<file path="src/rtl/jt900h_fetchq.sv">
// jt900h_fetchq: byte prefetch queue plus RAM bus arbiter for the JT900H core.
// A single bus transfer is in flight at a time. Operand reads (DATA) win over
// prefetch (FETCH) at transaction boundaries. Jumps flush the queue, and a
// fetch still in flight when a jump arrives is marked stale so that its data
// is dropped when it lands.
module jt900h_fetchq #(
  parameter int          DW    = 16,
  parameter int          QB    = 8,
  parameter logic [23:0] START = 24'h000000,
  parameter int          CW    = $clog2(QB+1)
)(
  input  logic          clk,
  input  logic          rst,
  input  logic          cen,
  input  logic          jmp,
  input  logic [23:0]   jmp_addr,
  output logic [31:0]   op,
  output logic [CW-1:0] op_cnt,
  input  logic [2:0]    op_used,
  output logic [23:0]   pc,
  input  logic          data_rq,
  input  logic [23:0]   data_addr,
  output logic [DW-1:0] data_dout,
  output logic          data_ok,
  output logic [23:0]   ram_addr,
  output logic          ram_cs,
  input  logic [DW-1:0] ram_din,
  input  logic          ram_ok
);
  localparam int BW = DW/8;
  localparam int SW = $clog2(BW);
  localparam int QW = $clog2(QB);

  typedef enum logic [1:0] {IDLE, FETCH, DATA} state_t;

  state_t        state_reg, state_next;
  logic [7:0]    q_reg  [QB];
  logic [7:0]    q_next [QB];
  logic [7:0]    din_b  [BW];
  logic [CW-1:0] op_cnt_reg, op_cnt_next, keep_n, push_n;
  logic [23:0]   pc_reg, pc_next, fa_reg, fa_next;
  logic [23:0]   ram_addr_reg, ram_addr_next;
  logic [SW-1:0] skip_reg, skip_next;
  logic          stale_reg, stale_next;
  logic          ram_cs_reg, ram_cs_next;
  logic          data_ok_reg, data_ok_next;
  logic [DW-1:0] data_dout_reg, data_dout_next;
  logic          xfer_done, fetch_done, data_done, push_en, data_req;
  logic          unused_addr_bits;

  genvar gi;

  generate
    for (gi = 0; gi < BW; gi++) begin : g_din
      assign din_b[gi] = ram_din[8*gi +: 8];
    end
    for (gi = 0; gi < 4; gi++) begin : g_op
      assign op[8*gi +: 8] = q_reg[gi];
    end
  endgenerate

  // The operand address is always word aligned on the bus
  assign unused_addr_bits = ^data_addr[SW-1:0];

  assign op_cnt    = op_cnt_reg;
  assign pc        = pc_reg;
  assign data_dout = data_dout_reg;
  assign data_ok   = data_ok_reg;
  assign ram_addr  = ram_addr_reg;
  assign ram_cs    = ram_cs_reg;

  assign xfer_done  = ram_cs_reg & ram_ok;
  assign fetch_done = xfer_done & (state_reg == FETCH);
  assign data_done  = xfer_done & (state_reg == DATA);
  // Stale data and data landing together with a jump never enter the queue
  assign push_en    = fetch_done & ~stale_reg & ~jmp;
  // While data_ok is up the decoder has not yet dropped its request
  assign data_req   = data_rq & ~data_ok_reg & ~data_done;

  // Queue occupancy, PC, fetch pointer and stale tracking for the next edge
  always_comb begin
    keep_n      = jmp ? '0 : op_cnt_reg - CW'(op_used);
    push_n      = push_en ? CW'(BW) - CW'(skip_reg) : '0;
    op_cnt_next = keep_n + push_n;
    pc_next     = jmp ? jmp_addr : pc_reg + 24'(op_used);
    fa_next     = fa_reg;
    skip_next   = skip_reg;
    stale_next  = stale_reg;
    if (fetch_done) begin
      stale_next = 1'b0;
      if (!stale_reg) begin
        fa_next   = fa_reg + 24'(BW);
        skip_next = '0;
      end
    end
    if (jmp) begin
      fa_next    = {jmp_addr[23:SW], {SW{1'b0}}};
      skip_next  = jmp_addr[SW-1:0];
      stale_next = (state_reg == FETCH) && !fetch_done;
    end
  end

  // Queue contents: shift out consumed bytes, append fetched bytes after the survivors
  always_comb begin : queue_comb
    int src;
    int k;
    src    = 0;
    k      = 0;
    q_next = q_reg;
    for (int i = 0; i < QB; i++) begin
      src = i + int'(op_used);
      k   = i - int'(keep_n) + int'(skip_reg);
      if (src < QB)
        q_next[i] = q_reg[QW'(src)];
      if (push_en && i >= int'(keep_n) && k < BW)
        q_next[i] = din_b[SW'(k)];
    end
  end

  // Bus FSM: hold a request until ram_ok, then re-arbitrate on the same edge
  always_comb begin
    state_next     = state_reg;
    ram_cs_next    = ram_cs_reg;
    ram_addr_next  = ram_addr_reg;
    data_ok_next   = 1'b0;
    data_dout_next = data_dout_reg;
    if (data_done) begin
      data_ok_next   = 1'b1;
      data_dout_next = ram_din;
    end
    if (state_reg == IDLE || xfer_done) begin
      state_next  = IDLE;
      ram_cs_next = 1'b0;
      if (data_req) begin
        state_next    = DATA;
        ram_cs_next   = 1'b1;
        ram_addr_next = {data_addr[23:SW], {SW{1'b0}}};
      end else if (int'(op_cnt_next) <= QB - BW) begin
        state_next    = FETCH;
        ram_cs_next   = 1'b1;
        ram_addr_next = {fa_next[23:SW], {SW{1'b0}}};
      end
    end
  end

  // All state registers; nothing moves while cen is low
  always_ff @(posedge clk or negedge rst) begin
    if (!rst) begin
      state_reg     <= IDLE;
      op_cnt_reg    <= '0;
      pc_reg        <= START;
      fa_reg        <= START;
      skip_reg      <= START[SW-1:0];
      stale_reg     <= 1'b0;
      ram_cs_reg    <= 1'b0;
      ram_addr_reg  <= '0;
      data_ok_reg   <= 1'b0;
      data_dout_reg <= '0;
      for (int i = 0; i < QB; i++) q_reg[i] <= '0;
    end else if (cen) begin
      state_reg     <= state_next;
      op_cnt_reg    <= op_cnt_next;
      pc_reg        <= pc_next;
      fa_reg        <= fa_next;
      skip_reg      <= skip_next;
      stale_reg     <= stale_next;
      ram_cs_reg    <= ram_cs_next;
      ram_addr_reg  <= ram_addr_next;
      data_ok_reg   <= data_ok_next;
      data_dout_reg <= data_dout_next;
      q_reg         <= q_next;
    end
  end

endmodule

</file>
<file path="config.mk">
export PLATFORM = asap7
export DESIGN_NAME = jt900h_fetchq
export DESIGN_NICKNAME = d
export VERILOG_FILES = /design/src/rtl/jt900h_fetchq.sv
export SDC_FILE = /design/constraint.sdc
export NUM_CORES = 1
export LEC_CHECK = 0
export BUFFER_PORTS_ARGS = -buffer_cell BUFx2_ASAP7_75t_R
export CORE_AREA = 2 2 17.9 33.9
export CORNER = BC
export CTS_BUF_LIST = BUFx4_ASAP7_75t_R BUFx8_ASAP7_75t_R
export CTS_CLUSTER_DIAMETER = 25
export DETAILED_ROUTE_END_ITERATION = 8
export DIE_AREA = 0 0 19.9 35.9
export PLACE_DENSITY = 0.55
export SLEW_MARGIN = 25
export SYNTH_ARGS = -nofsm -noshare
export SYNTH_HDL_FRONTEND = slang
export SYNTH_SLANG_ARGS = --single-unit
</file>
<file path="constraint.sdc">
# times in ps, capacitances in fF
create_clock -name clk -period 985 [get_ports clk]
set_clock_uncertainty 5 [all_clocks]
set_input_delay 197 -clock clk [delete_from_list [all_inputs] [get_ports clk]]
set_output_delay 197 -clock clk [all_outputs]
set_load 1 [all_outputs]
</file>
<file path="asap7_excerpts/config.mk">
# From asap7/config.mk (excerpt)
# A value set with ?= is a default, which the design's own settings replace.
export DONT_USE_CELLS          = *x1p*_ASAP7* *xp*_ASAP7*
export DONT_USE_CELLS          += SDF* ICG*
export PLACE_DENSITY ?= 0.60
export MIN_ROUTING_LAYER       ?= M2
export MIN_CLK_ROUTING_LAYER   ?= M4
export MAX_ROUTING_LAYER       ?= M7
</file>
<file path="asap7_excerpts/tech.lef">
# From asap7/lef/asap7_tech_1x_201209.lef (excerpt)
LAYER M1
  TYPE ROUTING ;
  DIRECTION VERTICAL ;
  PITCH 0.036 ;
  WIDTH 0.018 ;
END M1
LAYER M2
  TYPE ROUTING ;
  DIRECTION HORIZONTAL ;
  WIDTH 0.018 ;
  PITCH 0.045 0.036 ;
END M2
LAYER M3
  TYPE ROUTING ;
  DIRECTION VERTICAL ;
  PITCH 0.036 ;
  WIDTH 0.018 ;
END M3
LAYER M4
  TYPE ROUTING ;
  DIRECTION HORIZONTAL ;
  PITCH 0.048 ;
  WIDTH 0.024 ;
END M4
LAYER M5
  TYPE ROUTING ;
  DIRECTION VERTICAL ;
  PITCH 0.048 ;
  WIDTH 0.024 ;
END M5
LAYER M6
  TYPE ROUTING ;
  DIRECTION HORIZONTAL ;
  PITCH 0.064 ;
  WIDTH 0.032 ;
END M6
LAYER M7
  TYPE ROUTING ;
  DIRECTION VERTICAL ;
  PITCH 0.064 ;
  WIDTH 0.032 ;
  TYPE ROUTING ;
  DIRECTION VERTICAL ;
END M7
# From asap7/lef/asap7sc7p5t_28_R_1x_220121a.lef (excerpt)
SITE asap7sc7p5t
  CLASS CORE ;
  SIZE 0.054 BY 0.270 ;
END asap7sc7p5t
</file>
<file path="asap7_excerpts/setRC.tcl">
# From asap7/setRC.tcl (excerpt)
# kohm/um and fF/um, for estimates until the routed wires are extracted.
set_layer_rc -layer M2 -resistance 4.62311E-02 -capacitance 1.84542E-01
set_layer_rc -layer M3 -resistance 3.63251E-02 -capacitance 1.53955E-01
set_layer_rc -layer M4 -resistance 2.03083E-02 -capacitance 1.89434E-01
set_layer_rc -layer M5 -resistance 1.93005E-02 -capacitance 1.71593E-01
set_layer_rc -layer M6 -resistance 1.18619E-02 -capacitance 1.76146E-01
set_layer_rc -layer M7 -resistance 1.25311E-02 -capacitance 1.47030E-01
set_wire_rc -signal -resistance 3.23151E-02 -capacitance 1.73323E-01
set_wire_rc -clock -resistance 5.13971E-02 -capacitance 1.44549E-01
</file>
<file path="asap7_excerpts/cells.lib">
/* Parts of the Liberty data used for synthesis and timing (excerpt, values as in the source).
   Cells: for some kinds of gate, the type with the most instances after synthesis (run 1). It also
   covers part of the worst setup path after layout (run 1). Delay tables are given for some arcs of
   that path. Of an arc's conditions, only those that set its delay on the path are kept. Further
   tables are examples, with their first few index points only. Units and nominal conditions, the
   same in each file, are given once. Other cells, attributes and tables are omitted. */
/* asap7/lib/NLDM/asap7sc7p5t_AO_RVT_FF_nldm_211120.lib.gz */
library (asap7sc7p5t_AO_RVT_FF_nldm_211120) {
  delay_model : table_lookup;
  capacitive_load_unit (1,ff);
  leakage_power_unit : "1pW";
  time_unit : "1ps";
  voltage_unit : "1V";
  nom_temperature : 0;
  nom_voltage : 0.77;
  operating_conditions (PVT_0P77V_0C) {
    process : 1;
    temperature : 0;
    voltage : 0.77;
  }
  cell (AO21x1_ASAP7_75t_R) {
    area : 0.08748;
    leakage_power () {
      value : 82.0151;
    }
    pin (Y) {
      direction : output;
      function : "(A1 * A2) + (B)";
      max_capacitance : 46.08;
    }
    pin (A1) {
      direction : input;
      capacitance : 0.620008;
      rise_capacitance : 0.620008;
      fall_capacitance : 0.611597;
    }
    pin (A2) {
      direction : input;
      capacitance : 0.634173;
      rise_capacitance : 0.634173;
      fall_capacitance : 0.634001;
    }
    pin (B) {
      direction : input;
      capacitance : 0.634463;
      rise_capacitance : 0.626818;
      fall_capacitance : 0.634463;
    }
  }
}
/* asap7/lib/NLDM/asap7sc7p5t_INVBUF_RVT_FF_nldm_220122.lib.gz */
library (asap7sc7p5t_INVBUF_RVT_FF_nldm_211120) {
  lu_table_template (delay_template_7x7_x1) {
    variable_1 : input_net_transition;
    variable_2 : total_output_net_capacitance;
  }
  cell (BUFx2_ASAP7_75t_R) {
    area : 0.0729;
    leakage_power () {
      value : 86.9786;
    }
    pin (Y) {
      direction : output;
      function : "A";
      max_capacitance : 92.16;
    }
    pin (A) {
      direction : input;
      capacitance : 0.577042;
      rise_capacitance : 0.577042;
      fall_capacitance : 0.576706;
    }
  }
  cell (INVx1_ASAP7_75t_R) {
    area : 0.04374;
    leakage_power () {
      value : 32.6162;
    }
    pin (Y) {
      direction : output;
      function : "!A";
      max_capacitance : 46.08;
    }
    pin (A) {
      direction : input;
      capacitance : 0.683716;
      rise_capacitance : 0.683678;
      fall_capacitance : 0.683716;
    }
  }
  cell (INVx2_ASAP7_75t_R) {
    area : 0.05832;
    pin (Y) {
      direction : output;
      function : "!A";
      max_capacitance : 92.16;
      timing () {
        related_pin : "A";
        timing_sense : negative_unate;
        timing_type : combinational;
        cell_fall (delay_template_7x7_x1) {
          index_1 ("5, 10, 20, 40, 80, 160, 320");
          index_2 ("1.44, 2.88, 5.76, 11.52, 23.04, 46.08, 92.16");
          values ( \
            "4.47426, 6.20442, 9.5891, 16.3103, 29.6125, 56.3383, 109.688", \
            "5.5889, 7.70026, 11.1566, 17.8942, 31.1912, 57.9566, 111.218", \
            "7.02784, 9.84565, 14.151, 21.0103, 34.3626, 60.9401, 114.352", \
            "8.81972, 12.6278, 18.3764, 26.9845, 40.8532, 67.3162, 120.692", \
            "10.8972, 15.9492, 23.5895, 35.3561, 52.8341, 80.2448, 133.61", \
            "13.0908, 19.7824, 30.0078, 45.5245, 69.041, 104.484, 160.105", \
            "14.6247, 23.7224, 37.5652, 58.4144, 90.0868, 136.842, 207.862" \
          );
        }
      }
    }
    pin (A) {
      direction : input;
      capacitance : 1.32045;
      rise_capacitance : 1.31949;
      fall_capacitance : 1.32045;
    }
  }
}
/* asap7/lib/NLDM/asap7sc7p5t_OA_RVT_FF_nldm_211120.lib.gz */
library (asap7sc7p5t_OA_RVT_FF_nldm_211120) {
  lu_table_template (delay_template_7x7_x1) {
    variable_1 : input_net_transition;
    variable_2 : total_output_net_capacitance;
  }
  cell (OA21x2_ASAP7_75t_R) {
    area : 0.10206;
    pin (Y) {
      direction : output;
      function : "(A1 * B) + (A2 * B)";
      max_capacitance : 92.16;
      timing () {
        related_pin : "B";
        timing_sense : positive_unate;
        timing_type : combinational;
        when : "(A1 * !A2)";
        cell_rise (delay_template_7x7_x1) {
          index_1 ("5, 10, 20, 40, 80, 160, 320");
          index_2 ("1.44, 2.88, 5.76, 11.52, 23.04, 46.08, 92.16");
          values ( \
            "16.2206, 18.7715, 23.1502, 31.1067, 46.4611, 76.8978, 137.659", \
            "17.1387, 19.688, 24.067, 32.0298, 47.3849, 77.8255, 138.587", \
            "18.9316, 21.4773, 25.8598, 33.8223, 49.1643, 79.6105, 140.368", \
            "21.713, 24.3251, 28.7729, 36.8195, 52.1936, 82.6403, 143.418", \
            "25.7161, 28.3808, 32.8934, 40.9589, 56.4464, 86.9932, 147.727", \
            "31.0501, 33.8855, 38.5195, 46.6284, 62.1785, 92.6434, 153.608", \
            "37.5161, 40.666, 45.6937, 54.1401, 69.7116, 100.244, 161.192" \
          );
        }
      }
    }
    pin (A1) {
      direction : input;
      capacitance : 0.618357;
      rise_capacitance : 0.61012;
      fall_capacitance : 0.618357;
    }
    pin (A2) {
      direction : input;
      capacitance : 0.64849;
      rise_capacitance : 0.64849;
      fall_capacitance : 0.648421;
    }
    pin (B) {
      direction : input;
      capacitance : 0.636321;
      rise_capacitance : 0.636321;
      fall_capacitance : 0.629252;
    }
  }
}
/* asap7/lib/NLDM/asap7sc7p5t_SIMPLE_RVT_FF_nldm_211120.lib.gz */
library (asap7sc7p5t_SIMPLE_RVT_FF_nldm_250407) {
  cell (NAND2x1_ASAP7_75t_R) {
    area : 0.08748;
    cell_leakage_power : 73.0228;
    leakage_power () {
      value : 73.0228;
    }
    pin (Y) {
      direction : output;
      function : "(!A) + (!B)";
      max_capacitance : 46.08;
    }
    pin (A) {
      direction : input;
      capacitance : 1.07898;
      rise_capacitance : 1.07898;
      fall_capacitance : 1.04531;
    }
    pin (B) {
      direction : input;
      capacitance : 1.08055;
      rise_capacitance : 1.07894;
      fall_capacitance : 1.08055;
    }
  }
}
/* asap7/lib/NLDM/asap7sc7p5t_SEQ_RVT_FF_nldm_220123.lib */
library (asap7sc7p5t_SEQ_RVT_FF_nldm_220123) {
  power_lut_template (passive_power_template_7x1) {
    variable_1 : input_transition_time;
  }
  cell (DFFASRHQNx1_ASAP7_75t_R) {
    area : 0.37908;
    leakage_power () {
      value : 190.671;
    }
    pin (QN) {
      direction : output;
      function : "IQN";
      max_capacitance : 46.08;
    }
    pin (CLK) {
      direction : input;
      capacitance : 0.503152;
      rise_capacitance : 0.503152;
      fall_capacitance : 0.502958;
      internal_power () {
        when : "(!D * !RESETN * !SETN * !QN)";
        rise_power (passive_power_template_7x1) {
          index_1 ("5, 10, 20");
          values ( \
            "0.3345, 0.32966, 0.324972" \
          );
        }
      }
    }
    pin (D) {
      direction : input;
      capacitance : 0.623429;
      rise_capacitance : 0.623429;
      fall_capacitance : 0.620511;
    }
    pin (RESETN) {
      direction : input;
      capacitance : 0.802909;
      rise_capacitance : 0.802909;
      fall_capacitance : 0.800303;
    }
    pin (SETN) {
      direction : input;
      capacitance : 1.16446;
      rise_capacitance : 1.16211;
      fall_capacitance : 1.16446;
    }
    ff (IQN,IQNN) {
      clear : "!SETN";
      clocked_on : "CLK";
      next_state : "!D";
      preset : "!RESETN";
    }
  }
}
</file>
== The excerpt's cells in the synthesized netlist (run 1) ==
{| class="wikitable"
|+ Instances and area
! library cell !! number !! area (µm²)
|-
| INVx1 || 164 || 7.173
|-
| DFFASRHQNx1 || 160 || 60.653
|-
| NAND2x1 || 155 || 13.559
|-
| AO21x1 || 153 || 13.384
|-
| BUFx2 || 135 || 9.842
|-
| OA21x2 || 81 || 8.267
|-
| INVx2 || 1 || 0.058
|-
| other types (41) || 666 || 76.428
|-
| all cells || 1,515 || 189.365
|}

== Slew, load and delay along the final worst setup path (run 1) ==
Extracted parasitics: loads include the wires, and delays are computed at the effective capacitance, not at the whole load.

* Kind: input to register
* Input arrival: 197.0 ps

{| class="wikitable"
|+ Arc by arc
! library cell !! arc !! transitions !! input wire delay (ps) !! input slew (ps) !! load capacitance (fF) !! cell delay (ps) !! arrival at the output (ps)
|-
| BUFx2 || A -> Y || rise -> rise || 0.1 || 0.2 || 22.87 || 32.4 || 229.5
|-
| INVx2 || A -> Y || rise -> fall || 14.0 || 88.6 || 62.30 || 87.6 || 331.1
|-
| NAND2x1 || A -> Y || fall -> rise || 23.6 || 195.2 || 8.83 || 79.4 || 434.1
|-
| AND5x2 || B -> Y || rise -> rise || 1.1 || 99.7 || 22.28 || 66.4 || 501.6
|-
| OAI21x1 || A2 -> Y || rise -> fall || 4.7 || 82.1 || 19.20 || 55.4 || 561.7
|-
| NAND2x1 || B -> Y || fall -> rise || 7.5 || 113.1 || 0.72 || 21.4 || 590.5
|-
| OA21x2 || B -> Y || rise -> rise || 0.1 || 23.3 || 0.69 || 18.0 || 608.6
|}

* Arrival time: 608.7 ps
* Data required time: 1,017.1 ps
* Slack: 408.5 ps

==> results.md, run 1 <==
- Htree depth: 4
- First drt pass iteration count: 4
- Place WS: 374.2 ps
- Top cell type's share of synthesized area: 32.03%
- CTS Hold Bufs: 0
- Row cnt: 117
- Die width: 19.90 um
- RSZ-0062 raised after global routing: false
- Yosys reg bits: 160
- TritonCTS Buffers: 17
- Netlist Area Pre-Place: 189.4 um2
- Prevailing post-synth register cell: DFFASRHQNx1
- CTS tree: built
- Setup Crit Path Kind: input port to flip-flop
- Initial cell density of the core: 37.89%
- Cells after Synth: 1515
- Area leader, netlist: DFFASRHQNx1
- Worst skew pair latency: 52 ps
- Final WS setup: 408.5 ps
- Share of cells above drive strength 1: 30.76%
- Clock tree buffer depth: 2
- Hold slack: 33.25 ps
- Leakage: 0.1043 uW
- CP Capture Type: flip-flop
- Pwr dens: 4876 nW/um2
- Post-DR vias/cell: 7.685
- Worst Setup Start Kind: input port
- Final setup vio count: 0
- Worst Path Max Fanout: 62
- Fin. Hold Viols: 0
- Number of global-route vias before repair: 13670
- # DRC: 0
- Die H: 35.90 um
- Required @ worst endpoint: 1017 ps
- Synth area leaders: DFFASRHQNx1 32%, NAND2x1 7.2%, AO21x1 7.1%
- Die area: 714.4 um2
- Worst hold-check path type: flip-flop to flip-flop
- Slew HR: 26.82%
- Final period util: 58.53%
- RD Place Congestion: 0.5810
- Synth warn: 1
- Distinct cells, synth: 48
- Max-cap viol count: 0
- Grt ovf: 0
- WL final: 5.792 mm
- Postcts setup bufs: 0
- Minimum clock period: 576.5 ps
- Core outline area: 499.8 um2
- CTS clk-pin slew, worst paths: 16 ps
- Setup TNS Final: 0 ps
- Measured slew at the worst slew-check pin: 234.2 ps
- FFs w/ async S/R, synth: 100.0%
- Dpl hpwl: 4.189 mm
- First-pass GRT wire length: 8.376 mm
- CTS Sinks: 160
- Status: finished clean
- Clock Tree Root: BUFx8
- # IOs: 175
- CP arrival: 609 ps
- Syn_area_per_cell: 0.1250 um2
- Via Count: 15160
- Global-route total usage across every layer: 9.582%
- Pins Over Slew Limit: 0
- DRT iter0 DRCs: 361
- # diodes: 0
- Fmax achieved: 1735 MHz
- # port buffers: 172
- PostCTS Resize Cnt: 0
- P&R area growth vs syn: 10.83%
- Pin count of the biggest net entering global routing: 85
- Maximum vdd drop: 0.001720 V
- # nets final: 1803
- Routed wire per std cell: 2.936 um
- Antenna-violating nets left: 0
- Seq/Total Area, Yosys: 32.03%
[synthesized netlist by cell type, types with 2 or more instances]
cell type / count
AO32x1: 7
NOR2x1: 49
AOI221x1: 8
DFFASRHQNx1: 160
AND2x2: 63
OA21x2: 81
XNOR2x2: 20
OR5x1: 16
OA22x2: 3
AOI21x1: 61
OR3x1: 57
NOR3x1: 2
NAND3x1: 5
OA211x2: 102
OR2x2: 33
AND3x1: 39
OR4x1: 25
AO21x1: 153
XOR2x2: 4
BUFx4f: 2
AO221x1: 11
AND5x1: 5
BUFx3: 7
OAI22x1: 5
FAx1: 2
AND4x1: 10
BUFx2: 135
INVx1: 164
XNOR2x1: 2
AOI211x1: 33
AND5x2: 3
OAI21x1: 50
NAND2x1: 155
AO22x1: 26
BUFx6f: 4
[final timing paths]
check	cells past startpoint	endpoint	slack, ps	from
min in group asynchronous	1	q_reg[20]$_DFFE_PN0P_	144	rst
min reg2reg	1	ram_addr[16]$_DFFE_PN0P_	33	ram_addr[16]$_DFFE_PN0P_
min	1	ram_addr[16]$_DFFE_PN0P_	33	ram_addr[16]$_DFFE_PN0P_
max	7	op[24]$_DFFE_PN0P_	408	jmp
max in group asynchronous	3	op[0]$_DFFE_PN0P_	703	rst
max reg2reg	8	ram_addr[4]$_DFFE_PN0P_	562	op_cnt[0]$_DFFE_PN0P_
[cell usage in the layout, fill, tap and decap left out, drive strengths merged, types with 2 or more instances in the layout]
| cell | netlist | final |
|---|---|---|
| AND2 | 64 | 64 |
| AND3 | 39 | 39 |
| AND4 | 10 | 10 |
| AND5 | 8 | 8 |
| AO21 | 153 | 153 |
| AO22 | 26 | 26 |
| AO221 | 11 | 11 |
| AO32 | 7 | 7 |
| AOI21 | 61 | 61 |
| AOI211 | 33 | 33 |
| AOI221 | 8 | 8 |
| BUF | 149 | 203 |
| DFFASRHQN | 160 | 160 |
| FA | 2 | 2 |
| INV | 165 | 176 |
| NAND2 | 155 | 155 |
| NAND3 | 6 | 6 |
| NOR2 | 49 | 49 |
| NOR3 | 2 | 2 |
| OA21 | 81 | 81 |
| OA211 | 102 | 102 |
| OA22 | 3 | 3 |
| OAI21 | 50 | 50 |
| OAI22 | 5 | 5 |
| OR2 | 33 | 33 |
| OR3 | 57 | 57 |
| OR4 | 26 | 26 |
| OR5 | 17 | 17 |
| TIEHI | 1 | 160 |
| XNOR2 | 22 | 22 |
| XOR2 | 4 | 4 |
[area by class of cell]
type	instances	area, um2
tap	234	6.823
multi-input combinational	1039	109.9
timing repair buffer	184	14.20
clock buffer	19	3.178
tie	161	7.042
inverter	165	7.275
sequential	160	60.65
clock inverter	11	0.8311
fill	2697	290.0
[report_power, final]
part / total, uW / switching (uW) / internal, uW
clock: 186 / 98.4 / 88.0
combinational: 458 / 232 / 226
sequential: 379 / 65.9 / 313
total: 1020 / 396 / 627
[stage by stage]
stage | cell area, um2 | total power, uW | cells | util (%)
final | 209.9 | 1023 | 1973 | 41.99
after global routing | 209.9 | 1063 | 1973 | 41.99
after CTS | 209.2 | 1030 | 1971 | 41.86
after detailed placement | 205.2 | 843.0 | 1941 | 41.06
after global placement | 205.2 | 840.1 | 1941 | 41.06
after floorplan | 196.3 | 740.1 | 1674 | -
[logic make-up after synthesis]
kind of cell | count (synthesis) | share of synthesized area (%)
other cells | 2 | 0.04620
simple gates | 466 | 22.89
compound gates | 545 | 32.69
xor+xnor | 26 | 2.217
fa+ha+maj | 2 | 0.2156
flops | 160 | 32.03
buf+inv | 314 | 9.909
[layer usage]
layer | track usage (%) | wire length, um
M7 | 0.3201 | 22
M6 | 0 | 0
M5 | 2.643 | 198
M4 | 2.253 | 452
M3 | 22.08 | 3188
M2 | 18.83 | 1928
[critical path: stages]
cell and delay [ps]:
BUFx2 32, INVx2 88, NAND2x1 79, AND5x2 66
OAI21x1 55, NAND2x1 21, OA21x2 18
No activity file was read; power rests on OpenSTA's default activity.
==> run 2: changes to the inputs <==
Settings changed: ABC_AREA from default to 1, CORE_AREA 2 2 17.9 33.9 to 2 2 18.6 35.3, DIE_AREA 0 0 19.9 35.9 to 0 0 20.6 37.3, PLACE_DENSITY 0.55 to 0.57.
Clock period 985 ps to 500 ps, I/O delays scaled along.
==> run 2 against run 1 <==
Net effect:
- routed wire length is 3.8% higher
- first-iteration DRC count shrank 28%
- via count increased by 3.8%
- flip-flop and latch count unchanged
- non-clock buffer count up 23
- core utilization increased by 0.49 points
- sequential share of layout area down 2.7 points
- largest power group unchanged
- highest routed layer is now M5
==> results.md, run 2 <==
- GRT M4 Usage: 2.342%
- Htree depth: 4
- Count leader, synth: AO21x1
- Post-DR vias/cell: 6.956
- Post-Layout Cell Count: 2263
- Yosys reg bits: 160
- Pin count of the biggest net entering global routing: 94
- Critical Path, Cell by Cell: BUFx2, NAND2x2, FAx1, NOR2x1, AOI21x1, NAND2x1, NAND3x1, NOR2x1, OAI21x1, NAND2x2, OAI21x1
- Number of global-route vias before repair: 14570
- Slowest CP cell: FAx1
- Core outline area: 544.3 um2
- Antenna-violating nets left: 0
- Grt ovf: 0
- Leakage: 0.1136 uW
- Hold slack: 35.72 ps
- Final Cell Area: 231.2 um2
- Measured slew at the worst slew-check pin: 228.5 ps
- CTS Sinks: 160
- Synth warn: 1
- Postcts setup bufs: 0
- CP arrival: 444 ps
- Fillers: 3022
- CP Capture Type: flip-flop
- Pins Over Slew Limit: 0
- Pwr dens: 9654 nW/um2
- Maximum vdd drop: 0.003059 V
- Most Crowded Layer GR: M3
- Grt M2 use: 15.28%
- PostCTS Resize Cnt: 0
- Worst Path Max Fanout: 16
- Worst hold-check path type: flip-flop to flip-flop
- Most frequent cells in the layout: 255 x AO21x1, 229 x NOR2x1, 216 x INVx1
- Clock Tree Root: BUFx8
- Final period util: 82.88%
- FFs w/ async S/R, synth: 100.0%
- CTS clk-pin slew, worst paths: 17 ps
- Distinct cells, synth: 39
- Status: finished clean
- # nets final: 2081
- Fin. Hold Viols: 0
- Die H: 37.30 um
- Placed Cells: 2230
- # diodes: 0
- First-pass GRT wire length: 8.793 mm
- Setup Crit Path Kind: input port to flip-flop
- Fmax achieved: 2413 MHz
- Row cnt: 122
- RD Place Congestion: 0.5621
- Dpl hpwl: 4.755 mm
- Minimum clock period: 414.4 ps
- Die width: 20.60 um
- Via Count: 15740
- # IOs: 175
- Die area: 768.4 um2
- Worst Setup Start Kind: input port
- Post-DP Area: 225.1 um2
- Most common library cells after synthesis: 255 x AO21x1, 229 x NOR2x1, 217 x INVx1
- # DRC: 0
- Commonest non-fill, non-tap cell in the layout: AO21x1
- Area leader, netlist: DFFASRHQNx1
- # port buffers: 172
- Worst path buffer plus inverter count: 1
- Final setup vio count: 0
- CTS Hold Bufs: 0
- Routed wire per std cell: 2.657 um
- Initial cell density of the core: 37.95%
- Syn_area_per_cell: 0.1170 um2
- P&R area growth vs syn: 11.94%
- Worst skew pair latency: 54 ps
- Required @ worst endpoint: 530 ps
- Synth area leaders: DFFASRHQNx1 29%, AO21x1 11%, OAI21x1 10%
- Clock tree buffer depth: 2
- TritonCTS Buffers: 17
- Setup TNS Final: 0 ps
- Cells after Synth: 1766
- Slew HR: 28.59%
- Grt M3 use: 24.64%
- Critical path's top delay family: simple AND/OR/NAND/NOR gates
- Fin util: 42.48%
- Seq/Total Area, Yosys: 29.37%
- DRT iter0 DRCs: 261
- First drt pass iteration count: 4
- Netlist Area Pre-Place: 206.5 um2
- CTS tree: built
- WL final: 6.012 mm
- Top cell type's share of synthesized area: 29.37%
- Slowest stage delay, CP: 47 ps
- Share of cells above drive strength 1: 21.15%
- RSZ-0062 raised after global routing: false
- Global-route total usage across every layer: 9.336%
- Max-cap viol count: 0
- Prevailing post-synth register cell: DFFASRHQNx1
==> run 2: layer usage <==
layer | up-vias | wire length, um | share of wire [%]
M3 | 679 | 3744 | 62
M4 | 98 | 404 | 6.7
M7 | - | 0 | 0
M6 | 0 | 0 | 0
M2 | 8972 | 1732 | 29
M5 | 0 | 131 | 2.2
M1 | 5993 | - | -
==> run 2: cell families after synthesis <==
logic type	Yosys count	share of synthesized area (%)
AOI/OAI and AO/OA	593	30.00
DFF	160	29.37
adders and majority gates	2	0.1977
other	2	0.04235
xor gates and xnor gates	24	1.885
and+or+nand+nor	619	28.29
buffers and inverters	366	10.21
==> run 2: worst reg2reg max path: stages (launching register included) <==
cell and delay, ps:
DFFASRHQNx1 62, NAND2x2 23, FAx1 47, NOR2x1 27
AOI21x1 44, NAND2x1 27, NAND3x1 24, NOR2x1 12
OAI21x1 43, NAND2x2 48, OAI21x1 37
==> run 2: path summary, 6_finish.rpt <==
check | slack (ps) | endpoint | start | depth (start not counted)
max in group asynchronous | 325 | data_ok$_DFFE_PN0P_ | rst | 2
max | 86 | ram_addr[9]$_DFFE_PN0P_ | op_used[0] | 11
min reg2reg | 36 | fa_reg[22]$_DFFE_PN0P_ | fa_reg[22]$_DFFE_PN0P_ | 1
min in group asynchronous | 46 | op[27]$_DFFE_PN0P_ | rst | 1
min | 36 | fa_reg[22]$_DFFE_PN0P_ | fa_reg[22]$_DFFE_PN0P_ | 1
max reg2reg | 87 | ram_addr[9]$_DFFE_PN0P_ | op_cnt[0]$_DFFE_PN0P_ | 10
==> run 2: power by group <==
| part | internal, uW | switching (uW) | leakage, uW |
|---|---|---|---|
| combinational | 469 | 673 | 0.0915 |
| clock | 177 | 227 | 0.00376 |
| sequential | 590 | 96.3 | 0.0183 |
==> run 2: cell type report <==
cell class                      count  area [um2]  area share, %
Inverter                          221       9.754          4.219
Tie cell                          161       7.042          3.046
Multi-Input combinational cell   1238       124.7          53.93
Clock inverter                     15       2.770          1.198
Timing Repair Buffer              207       16.20          7.006
Sequential cell                   160       60.65          26.23
Tap cell                          244       7.115          3.077
Clock buffer                       17       2.974          1.286
==> run 2: through the flow <==
stage / power (uW) / worst slack (ps)
after floorplan: 1612 / 50.54
after global placement: 1837 / 33.95
after detailed placement: 1845 / 32.17
after CTS: 2249 / 86.39
after global routing: 2318 / 66.80
final: 2232 / 85.60
==> run 3: changes to the inputs <==
Settings changed: PLACE_DENSITY 0.57 to 0.55.
Clock period 500 ps to 410 ps, I/O delays scaled along.
==> run 3 against run 2 <==
Net effect:
- final area increased by 0.72%
- critical path depth is 1 higher
- first-iteration DRC count decreased by 16%
- register-to-register slack got worse by 34 ps
- critical path type unchanged
- critical endpoint is now op[23]$_DFFE_PN0P_
- highest routed layer unchanged
==> results.md, run 3 (synthesized netlist as in run 2, its figures left out) <==
- Final Cell Area: 232.9 um2
- Sequential Power Share: 30.5%
- CTS Sinks: 160
- Maximum vdd drop: 0.004322 V
- Reg2Reg Depth: 11
- # port buffers: 172
- Setup TNS Final: 0 ps
- First-pass GRT wire length: 9.092 mm
- Slowest stage delay, CP: 47 ps
- Core outline area: 544.3 um2
- # IOs: 175
- Global-route total usage across every layer: 9.734%
- Post-DP Area: 227.4 um2
- Fmax achieved: 2799 MHz
- Final period util: 87.13%
- Critical Path, Cell by Cell: BUFx2, NAND2x2, FAx1, NOR2x1, NAND2x1, INVx1, NOR2x1, XNOR2x2, OA21x2, NAND2x2, AO21x1, OAI21x1
- Die H: 37.30 um
- CP Capture Type: flip-flop
- CTS tree: built
- Hold slack: 26.40 ps
- RD Place Congestion: 0.5697
- Uppermost routed layer: M5
- Psw: 1222 uW
- Switching Share: 44.63%
- WP depth: 12
- Die area: 768.4 um2
- Register Area: 60.65 um2
- PostCTS Resize Cnt: 0
- Minimum clock period: 357.2 ps
- CP arrival: 389 ps
- Row cnt: 122
- First drt pass iteration count: 4
- Max-cap viol count: 0
- Placed Cells: 2251
- Pins Over Slew Limit: 0
- Slowest CP cell: AO21x1
- Die width: 20.60 um
- Grt ovf: 0
- Commonest non-fill, non-tap cell in the layout: AO21x1
- Status: finished clean
- Clock Tree Root: BUFx8
- Pin count of the biggest net entering global routing: 61
- Dpl hpwl: 4.996 mm
- Clock Power Share: 18.0%
- P&R area growth vs syn: 12.75%
- Worst skew pair latency: 53 ps
- # DRC: 0
- Antenna-violating nets left: 0
- DRT iter0 DRCs: 220
- Routed length on M2: 1.776 mm
- Routed wl M3: 3.793 mm
- Routed wire per std cell: 2.737 um
- M4 wire len: 424 um
- # nets final: 2101
- Comb pwr share: 51.5%
- Internal reg-to-reg setup slack: 53 ps
- Htree depth: 4
- Leakage: 0.1157 uW
- Fillers: 3008
- Required @ worst endpoint: 442 ps
- Most frequent cells in the layout: 255 x AO21x1, 229 x NOR2x1, 214 x INVx1
- Fin. Hold Viols: 0
- Measured slew at the worst slew-check pin: 156.8 ps
- Overall Power: 2738 uW
- Pint: 1516 uW
- Final setup vio count: 0
- WL final: 6.249 mm
- Post-Layout Cell Count: 2283
- RSZ-0062 raised after global routing: false
- CTS clk-pin slew, worst paths: 19 ps
- Worst path buffer plus inverter count: 2
- Via Count: 15940
- TritonCTS Buffers: 17
- Multi-input gate area: 124.7 um2
- Worst hold-check path type: input port to asynchronous set/reset pin
- Postcts setup bufs: 0
- Share of cells above drive strength 1: 22.02%
- Clock tree buffer depth: 2
- Initial cell density of the core: 37.95%
- # diodes: 0
- Setup Crit Path Kind: input port to flip-flop
- Number of global-route vias before repair: 14970
- Slew HR: 50.99%
- CTS Hold Bufs: 0
- Worst Setup Start Kind: input port
- Post-DR vias/cell: 6.980
- Critical path's top delay family: simple AND/OR/NAND/NOR gates
- Pwr dens: 11760 nW/um2
- Worst Path Max Fanout: 10
run 3: through the flow:
stage	worst slack, ps	util, %
after global routing	40.01	42.78
final	52.78	42.78
after global placement	3.493	41.77
after detailed placement	2.620	41.77
after floorplan	3.031	-
after CTS	54.99	42.78
run 3: final timing paths:
| path | startpoint | end |
|---|---|---|
| setup / recovery | op_used[0] | op[23]$_DFFE_PN0P_ |
| hold / removal | rst | op[27]$_DFFE_PN0P_ |
| setup reg to reg | op_cnt[1]$_DFFE_PN0P_ | op[23]$_DFFE_PN0P_ |
| hold reg to reg | fa_reg[22]$_DFFE_PN0P_ | fa_reg[22]$_DFFE_PN0P_ |
| max in group asynchronous | rst | ram_addr[20]$_DFFE_PN0P_ |
| min in group clk | fa_reg[22]$_DFFE_PN0P_ | fa_reg[22]$_DFFE_PN0P_ |
run 3: cell type report:
| cell class | count | area share (%) |
|---|---|---|
| repair buffers | 227 | 7.757 |
| flip-flops and latches | 160 | 26.05 |
| inverters | 221 | 4.201 |
| clock buffers | 17 | 1.277 |
| tie cells | 161 | 3.024 |
| clock inverters | 15 | 1.089 |
| multi-input cells | 1238 | 53.55 |
| well taps | 244 | 3.055 |
run 3: per-layer routing:
metal | global-route usage (%) | vias to the layer above
M7 | 0 | -
M6 | 0 | 0
M5 | 2.982 | 0
M4 | 2.407 | 126
M3 | 24.96 | 709
M2 | 15.91 | 9066
M1 | - | 6034
run 3: power by group through the flow:
stage | Clock (uW) | Sequential (uW) | Combinational, uW
global placement | 0 | 846 | 1420
floorplan | 0 | 828 | 1140
CTS | 496 | 836 | 1430
detailed placement | 0 | 849 | 1420
finish | 492 | 835 | 1410
global route | 514 | 844 | 1490
